$ cat config.mk
export PLATFORM = asap7
export DESIGN_NAME = clock_ctrl
export DESIGN_NICKNAME = d
export VERILOG_FILES = /design/src/rtl/clock_ctrl_pkg.sv /design/src/rtl/button_debounce.sv /design/src/rtl/clock_ctrl.sv
export VERILOG_INCLUDE_DIRS = /design/src /design/src/rtl
export SDC_FILE = /design/constraint.sdc
export NUM_CORES = 1
export LEC_CHECK = 0
export BUFFER_PORTS_ARGS = -buffer_cell BUFx4_ASAP7_75t_R
export CAP_MARGIN = 40
export CORE_AREA = 1.2 1.2 9.1 10.8
export CORNER = BC
export DETAILED_ROUTE_END_ITERATION = 8
export DIE_AREA = 0 0 10.3 12
export PLACE_DENSITY = 0.8
export SYNTH_ARGS = -nofsm -noshare
export SYNTH_HDL_FRONTEND = slang
export SYNTH_HIERARCHICAL = 1
export SYNTH_MINIMUM_KEEP_SIZE = 0
export SYNTH_SLANG_ARGS = --single-unit
$ cat constraint.sdc
# times in ps, capacitances in fF
create_clock -name clk -period 235 [get_ports clk]
set_input_delay 23.5 -clock clk [delete_from_list [all_inputs] [get_ports clk]]
set_output_delay 23.5 -clock clk [all_outputs]
set_load 5 [all_outputs]
$ cat src/rtl/clock_defs.vh
`ifndef CLOCK_DEFS_VH
`define CLOCK_DEFS_VH
`define CLK_ST_HALT 2'b00
`define CLK_ST_RUN  2'b01
`define CLK_ST_STEP 2'b10
`endif

$ cat src/rtl/clock_ctrl_pkg.sv
// clock_ctrl_pkg: shared FSM state type and next-state rule for the CPU clock controller
`include "clock_defs.vh"
package clock_ctrl_pkg;
  typedef enum logic [1:0] {
    HALT = `CLK_ST_HALT,
    RUN  = `CLK_ST_RUN,
    STEP = `CLK_ST_STEP
  } state_t;
  function automatic state_t fsm_next(state_t s, logic run, logic step, logic hreq);
    return s == HALT ? (run ? RUN : step ? STEP : HALT) :
           s == RUN  ? ((run || hreq) ? HALT : RUN) : HALT;
  endfunction
endpackage

$ cat src/rtl/button_debounce.sv
// button_debounce: two-flop synchronizer, hold-time debounce and registered press pulse
module button_debounce #(
  parameter int DEBOUNCE_CNT = 50000
) (
  input  logic clk,
  input  logic res,
  input  logic btn_raw,
  output logic level,
  output logic press
);
  localparam int CW = DEBOUNCE_CNT > 1 ? $clog2(DEBOUNCE_CNT) : 1;
  localparam logic [CW-1:0] LAST = CW'(DEBOUNCE_CNT - 1);
  logic [1:0] sync_q, sync_d;
  logic [CW-1:0] cnt_q, cnt_d;
  logic level_q, level_d, press_q, press_d, diff, done;
  // counter runs while the synchronized level disagrees with the accepted one
  always_comb begin
    sync_d = {sync_q[0], btn_raw};
    diff = sync_q[1] != level_q;
    done = diff && cnt_q == LAST;
    cnt_d = (!diff || done) ? '0 : cnt_q + CW'(1);
    level_d = done ? ~level_q : level_q;
    press_d = done && !level_q;
  end
  // state registers, cleared on reset
  always_ff @(posedge clk) begin
    if (res) begin
      sync_q <= '0;
      cnt_q <= '0;
      level_q <= 1'b0;
      press_q <= 1'b0;
    end else begin
      sync_q <= sync_d;
      cnt_q <= cnt_d;
      level_q <= level_d;
      press_q <= press_d;
    end
  end
  assign level = level_q;
  assign press = press_q;
endmodule

$ cat src/rtl/clock_ctrl.sv
// clock_ctrl: button-driven run/halt/step control and prescaler select for the CPU clock
`include "clock_defs.vh"
module clock_ctrl
  import clock_ctrl_pkg::*;
#(
  parameter int DEBOUNCE_CNT = 50000,
  parameter logic [1:0] PRESCALER_RST = 2'b11
) (
  input  logic       clk,
  input  logic       res,
  input  logic       btn_speed,
  input  logic       btn_run,
  input  logic       btn_step,
  input  logic       halt_req,
  output logic [1:0] prescaler,
  output logic       cpu_en,
  output logic       halted
);
  logic speed_p, run_p, step_p;
  logic [2:0] lvl;
  state_t state_q, state_d;
  logic [1:0] prescaler_q, prescaler_d;
  logic cpu_en_q, halted_q;
  button_debounce #(.DEBOUNCE_CNT(DEBOUNCE_CNT)) u_speed (
    .clk(clk), .res(res), .btn_raw(btn_speed), .level(lvl[0]), .press(speed_p));
  button_debounce #(.DEBOUNCE_CNT(DEBOUNCE_CNT)) u_run (
    .clk(clk), .res(res), .btn_raw(btn_run), .level(lvl[1]), .press(run_p));
  button_debounce #(.DEBOUNCE_CNT(DEBOUNCE_CNT)) u_step (
    .clk(clk), .res(res), .btn_raw(btn_step), .level(lvl[2]), .press(step_p));
  // next state and prescaler; speed presses act regardless of FSM state
  always_comb begin
    state_d = fsm_next(state_q, run_p, step_p, halt_req);
    prescaler_d = prescaler_q + {1'b0, speed_p};
  end
  // FSM with outputs registered as decodes of the next state
  always_ff @(posedge clk) begin
    if (res) begin
      state_q <= HALT;
      cpu_en_q <= 1'b0;
      halted_q <= 1'b1;
      prescaler_q <= PRESCALER_RST;
    end else begin
      state_q <= state_d;
      cpu_en_q <= state_d != HALT;
      halted_q <= state_d == HALT;
      prescaler_q <= prescaler_d;
    end
  end
  assign prescaler = prescaler_q;
  assign cpu_en = cpu_en_q;
  assign halted = halted_q;
endmodule

Word-level counts from Yosys, hierarchy flattened --
Cells that the tools add are included.
Storage, ports and cells: register bits 66, input port bits 6, output and inout bits 4, logic and storage cells 57
Cells by class: add/sub/neg operators 4, eq/ne operators 7, mux-type cells 5, bitwise operators 3, reduce and logical (&&, ||, !) cells 22
Operators by type and width (number):
- $add 16x1->16 const B | 3
- $eq 16x16->1 const B | 3
- $logic_and 1x1->1 | 6
- $logic_not 1->1 | 6
- $mux 2 | 3
- $reduce_or 2->1 | 3
- $logic_not 2->1 | 2
- $logic_or 1x1->1 | 4
- $ne 1x1->1 | 3
- $not 1->1 | 3
- $add 2x1->2 | 1
- $eq 2x1->1 const B | 1
- $mux 1 | 2
- $reduce_bool 2->1 | 1

Depth between registers and ports, before layout --
Gate-level depths: netlist (run 1).
depth in word-level cells 5, gate-level depth with buffers 6, gate-level depth less buffers 4

Hierarchy --
The synthesis (run 1) kept the hierarchy.
By module, submodules not included:
- button_debounce | times used 3, cells an instance 90, area each 13.326 um2, seq. area each 5.832 um2
- clock_ctrl | times used 1, cells an instance 26, area each 3.426 um2, seq. area each 1.750 um2

Least setup slack after synthesis (run 1) --
Ideal clock, no wire load.
path kind register to register, start reg u_run.cnt_q[0], end reg u_run.cnt_q[11], setup time 10.8 ps, arrival 176.5 ps, required time 224.2 ps, setup slack 47.8 ps, cell stages (with the launch flop) 6, path buffers 1, period minus slack after synthesis 187.2 ps, cells stage by stage DFFHQNx1 > OR4x1 > BUFx6f > NOR3x2 > AOI211x1 > OA211x2
Between the ends: longest elaborated chain between the ends 4, elaborated cells between the ends (all ways) 5, classes of those cells 1 x add/sub; 1 x eq/ne; 3 x reduce/logical
RTL lines:
- from (decl) | line button_debounce.sv:14 | logic [CW-1:0] cnt_q, cnt_d;
- from (signal assigned) | line button_debounce.sv:34 | cnt_q <= cnt_d;
- branches (longest 4 deep; another with $add 16x1->16)
Parallel ways; which one is timed is not known. A chain may end at the register's enable or synchronous reset.

Worst setup path after layout (run 1) --
start reg u_step.cnt_q[0], end reg u_step.cnt_q[1]
Between the ends: longest elaborated chain between the ends 4, elaborated cells between the ends (all ways) 5, classes of those cells 1 x add/sub; 1 x eq/ne; 3 x reduce/logical
RTL lines (line):
- from (decl) | button_debounce.sv:14
- from (signal assigned) | button_debounce.sv:34
- branches (longest 4 deep; another with $add 16x1->16)
Parallel ways; which one is timed is not known.

==> metrics.cfg, run 1 <==
[timing]
hold_viol=0
slew_viol_final=0
fmax_mhz=4880
rsz0062_at_grt=no
final-setup-viol-count=0
fin_crit_sh=0.871
tightestPinTransition_ps=59.6
slew_headroom=0.814
min_period_ps=205
setup_tns_ps=0
clock_skew_ps=4.84

[die]
die_y_um=12
initial_core_util=0.585
coreArea_um2=74.0
pin_count=10
die_w_um=10.3
rows=35
dieArea_um2=124

[drt]
routed_wl_um=592
drc_errors=0
num_vias=2573
via_per_inst=6.61
routedWlPerCell_um=1.52
postRouteAntennaNets=0
drt_iter0_drc=84
first_pass_iters=4

[synthesis]
netlist_instances=293
syn-mean-instance-area_um2=0.148
synthesis.area_um2=43.3
ys_warn_count=35
synth_fp_nets=299

[setup_path]
crit_arrival_ps=251
critPathBufInv=1
timing.rr.start=u_step/cnt_q[0]
critPathLaunchType=flop
cp.depth=5
r2r_cells=5
crit_family=simple AND/OR/NAND/NOR gates
path_cells=OR4x1, NOR3x2, AOI211x1, BUFx3, AND2x2
r2r_slack_ps=30
crit_fanout=10
cpMaxStageDelayCell=DFFHQNx1
reg2reg_to=u_step/cnt_q[1]
cp.required_ps=281
max_stage_delay_ps=54
path_class=flop to flop
end_kind=flop

[run_status]
status=completed

[place]
gp_congestion=0.550
dp_hpwl_um=430
place_area_um2=45.5
io_buffer_count=9

[layout]
final_area_um2=47.9
syn2layout_area_growth_pct=10.6
nets=320
diodes=0
drive_above_1_share=0.292

[clocking]
cts.path.max_buffers=2
clock-sinks=66
root_buffer=BUFx2
tritoncts=built
clk_pin_slew_ps=28
insertion_delay_ps=45
htreeDepth=3
cts_made_buffers=9

[hold_path]
min_from=btn_run
hold_path_end=u_run/sync_q[0]
hp-class=primary input to flop
timing.hold.worst_path_depth=3

[power]
cellLeakagePower_nw=27.8
vdd_ir_drop_max_v=0.00385
p_per_area_nw_per_um2=15900

[flow_run]
cap_violations=0

[global_route]
grt_pass1_vias=2510
grt_util_all_layers=0.0615
grt_pass1_wl_um=1050
grt_max_degree=15
gr-total-overflow=0

## stage by stage
stage | power [mW] | setup WS [ps] | util | hold WS, ps | instances
after floorplan | 0.451 | 47.8 | - | 18.7 | 293
after global placement | 0.457 | 35.8 | 0.615 | 32.9 | 368
after detailed placement | 0.457 | 33.0 | 0.615 | 33.3 | 368
after CTS | 0.763 | 31.8 | 0.647 | 3.00 | 389
after global routing | 0.779 | 24.4 | 0.647 | 0.109 | 389
final | 0.760 | 30.2 | 0.647 | 3.98 | 389
## layer usage
metal	vias up	routed length (µm)	global-route usage
M5	0	14	0.0217
M4	15	23	0.0185
M2	1415	247	0.131
M7	-	0	0
M1	1078	-	-
M3	65	306	0.128
M6	0	0	0
## registers in the layout, indices dropped and copies added (netlist names), 2 cells and up
name and count:
prescaler 2, state_q 2, u_run/cnt_q 16, u_run/sync_q 2, u_speed/cnt_q 16, u_speed/sync_q 2, u_step/cnt_q 16, u_step/sync_q 2
## final cells by class
| class | instances | area [µm²] |
|---|---|---|
| timing repair buffer | 19 | 1.72 |
| tap | 70 | 2.04 |
| multi-input combinational | 199 | 22.0 |
| sequential | 66 | 19.2 |
| fill | 360 | 26.1 |
| clock inverter | 3 | 0.525 |
| inverter | 19 | 0.846 |
| clock buffer | 13 | 1.43 |
## worst max path at each step
stage	startpoint	endpoint	slack [ps]
floorplan	u_run/cnt_q[0]	u_run/cnt_q[11]	48
global placement	u_step/cnt_q[0]	u_step/cnt_q[1]	36
detailed placement	u_speed/cnt_q[1]	u_speed/cnt_q[1]	33
CTS	u_step/cnt_q[0]	u_step/cnt_q[1]	32
global route	u_step/cnt_q[0]	u_step/cnt_q[1]	24
finish	u_step/cnt_q[0]	u_step/cnt_q[1]	30
## worst min-delay path, delay by kind of cell
family	cells	cell delay [ps]
simple gates	1	13
buf+inv	2	27
## cell usage in the layout, fill, tap and decap left out, drive strengths merged
cell,n
DFFHQN,66
AND5,7
OR2,9
INV,21
NAND3,3
NOR2,12
XNOR2,6
AND2,15
OR3,26
AND4,6
OAI21,19
CKINVDC,1
AO21,6
BUF,32
OA211,9
XOR2,7
OR4,12
NAND2,18
AND3,27
AOI21,2
OR5,3
AOI211,6
NOR3,6
## report_power, final
group	switching [mW]	total [mW]	internal, mW
clock	0.165	0.319	0.154
combinational	0.00814	0.0171	0.00898
sequential	0.00210	0.424	0.422
## timing repair
item | in CTS | in global routing
setup buffers | 0 | 0
hold buffers | 5 | 0
resized for setup | 0 | 0
endpoints found under the setup margin | 0 | 0
endpoints found under the hold margin | 11 | 0
Power figures use the tool's default switching activity.
==> inputs of run 2 (changes only) <==
--- a/config.mk
+++ b/config.mk
@@ -10,6 +10,6 @@
 export CAP_MARGIN = 40
-export CORE_AREA = 1.2 1.2 9.1 10.8
+export CORE_AREA = 1 1 8.9 10.6
 export CORNER = BC
 export DETAILED_ROUTE_END_ITERATION = 8
-export DIE_AREA = 0 0 10.3 12
+export DIE_AREA = 0 0 9.9 11.6
 export PLACE_DENSITY = 0.8
--- a/constraint.sdc
+++ b/constraint.sdc
@@ -4,2 +4,2 @@
 set_output_delay 23.5 -clock clk [all_outputs]
-set_load 5 [all_outputs]
+set_load 0.5 [all_outputs]
==> metrics.cfg, run 2 (same netlist as run 1, synthesis figures left out) <==
[drt]
via_per_inst=6.67  ; was 6.61
drt_iter0_drc=77  ; was 84
routed_wl_um=608  ; was 592 µm
routedWlPerCell_um=1.56  ; was 1.52 µm
first_pass_iters=3  ; was 4
postRouteAntennaNets=0  ; unchanged
drc_errors=0  ; unchanged
num_vias=2602  ; was 2,573

[timing]
rsz0062_at_grt=no  ; unchanged
fmax_mhz=4910  ; was 4880 MHz
final-setup-viol-count=0  ; unchanged
clock_skew_ps=4.65  ; was 4.84 ps
tightestPinTransition_ps=60.5  ; was 59.6 ps
min_period_ps=203  ; was 205 ps
setup_tns_ps=0  ; unchanged
slew_headroom=0.811  ; was 0.814
slew_viol_final=0  ; unchanged
fin_crit_sh=0.866  ; was 0.871
hold_viol=0  ; unchanged
setup_ws_ps=31.5  ; was 30.2 ps

[power]
p_comb_frac=0.024  ; was 0.023
p_per_area_nw_per_um2=15500  ; was 15,900 nW/µm²
power_frac_seq=0.573  ; was 0.558
clkPwrFrac=0.403  ; was 0.419
switching_share=0.239  ; was 0.231
cellLeakagePower_nw=27.8  ; about the same
power.switching_mw=0.177  ; was 0.175 mW
vdd_ir_drop_max_v=0.00418  ; was 0.00385 V
p_int_mw=0.563  ; was 0.585 mW

[layout]
syn2layout_area_growth_pct=10.0  ; was 10.6%
nets=321  ; was 320
fillers=354  ; was 360
diodes=0  ; unchanged
top_regs=u_run/cnt_q (16), u_speed/cnt_q (16), u_step/cnt_q (16)  ; unchanged
final_cell_mix=66 x DFFHQNx1, 27 x AND3x1, 25 x OR3x1, 19 x OAI21x1  ; unchanged
final_common_cell=DFFHQNx1  ; unchanged
drive_above_1_share=0.294  ; was 0.292

[die]
initial_core_util=0.585  ; unchanged
pin_count=10  ; unchanged
die_y_um=11.6  ; was 12 µm
coreArea_um2=74.0  ; unchanged
dieArea_um2=115  ; was 124 µm²
rows=35  ; unchanged
die_w_um=9.90  ; was 10.3 µm

[clocking]
cts_made_buffers=9  ; unchanged
post-cts-setup-buffer-count=0  ; unchanged
cts.path.max_buffers=2  ; unchanged
clk_pin_slew_ps=27  ; was 28 ps
tritoncts=built  ; unchanged
clock-sinks=66  ; unchanged
insertion_delay_ps=46  ; was 45 ps
htreeDepth=3  ; unchanged
root_buffer=BUFx2  ; unchanged

[global_route]
grt_pass1_wl_um=1070  ; was 1050 µm
grt_max_degree=15  ; unchanged
grt_pass1_vias=2475  ; was 2,510
gr-total-overflow=0  ; unchanged
grt_util_all_layers=0.0697  ; was 0.0615

[flow_run]
cap_violations=0  ; unchanged

[place]
pre_cts_ws_ps=32.8  ; was 33.0 ps
dp_hpwl_um=440  ; was 430 µm
io_buffer_count=9  ; unchanged
gp_congestion=0.548  ; was 0.550

[hold_path]
hp-class=primary input to flop  ; unchanged

[setup_path]
crit_arrival_ps=250  ; was 251 ps
cpMaxStageDelayCell=DFFHQNx1  ; unchanged
path_class=flop to flop  ; unchanged
crit_fanout=9  ; was 10
cp.required_ps=282  ; was 281 ps
critPathLaunchType=flop  ; unchanged
end_kind=flop  ; unchanged
max_stage_delay_ps=52  ; was 54 ps
path_cells=OR4x1, NOR3x2, AOI211x1, BUFx3, AND2x2  ; unchanged

[run_status]
status=completed  ; unchanged

[run 2: layout make-up]
type,count,area [µm²],share of cell area
Sequential cell,66,19.2,0.404
Tap cell,70,2.04,0.0429
Timing Repair Buffer,20,1.81,0.0380
Clock inverter,4,0.379,0.00796
Multi-Input combinational cell,199,22.0,0.463
Clock buffer,12,1.24,0.0260
Inverter,19,0.846,0.0178
[run 2: what timing repair did]
item                                   in CTS  in global routing
gates resized for setup                     0                  0
hold buffers                                5                  0
endpoints found under the hold margin      11                  0
[run 2: metrics by stage]
step	power (mW)	instance area [µm²]	hold WS (ps)	std cells	utilization
3_5_place_dp	0.457	45.6	33.1	369	0.617
3_3_place_gp	0.457	45.6	33.0	369	0.617
2_1_floorplan	0.451	43.3	18.7	293	-
5_1_grt	0.757	47.6	1.69	390	0.643
6_report	0.740	47.6	4.65	390	0.643
4_1_cts	0.743	47.6	3.38	390	0.643
[run 2: per-layer routing]
layer | vias up | global-route usage | wire (µm)
M1 | 1080 | - | -
M7 | - | 0 | 0
M2 | 1416 | 0.151 | 247
M6 | 0 | 0 | 0
M3 | 93 | 0.147 | 321
M5 | 0 | 0.0189 | 11
M4 | 13 | 0.0208 | 28
[run 2: critical path, delay by kind of cell (launching register included)]
family	cells	cell delay, ps
simple gates	3	84
flops	1	52
compound gates	1	36
buf+inv	1	30
[run 2: power by group through the flow]
| stage | Sequential [mW] | Clock [mW] | Combinational, mW |
|---|---|---|---|
| final | 0.424 | 0.298 | 0.0176 |
| after global routing | 0.424 | 0.314 | 0.0184 |
| after CTS | 0.424 | 0.301 | 0.0177 |
| after detailed placement | 0.441 | 0 | 0.0158 |
| after global placement | 0.441 | 0 | 0.0158 |
| after floorplan | 0.441 | 0 | 0.00956 |
[run 2: final timing paths]
check / endpoint / cells after the start / start / slack [ps]
max reg2reg: u_speed/cnt_q[0] / 5 / u_speed/cnt_q[1] / 32
min: u_run/sync_q[0] / 3 / btn_run / 5
max: u_speed/cnt_q[0] / 5 / u_speed/cnt_q[1] / 32
min reg2reg: u_step/sync_q[1] / 1 / u_step/sync_q[0] / 31
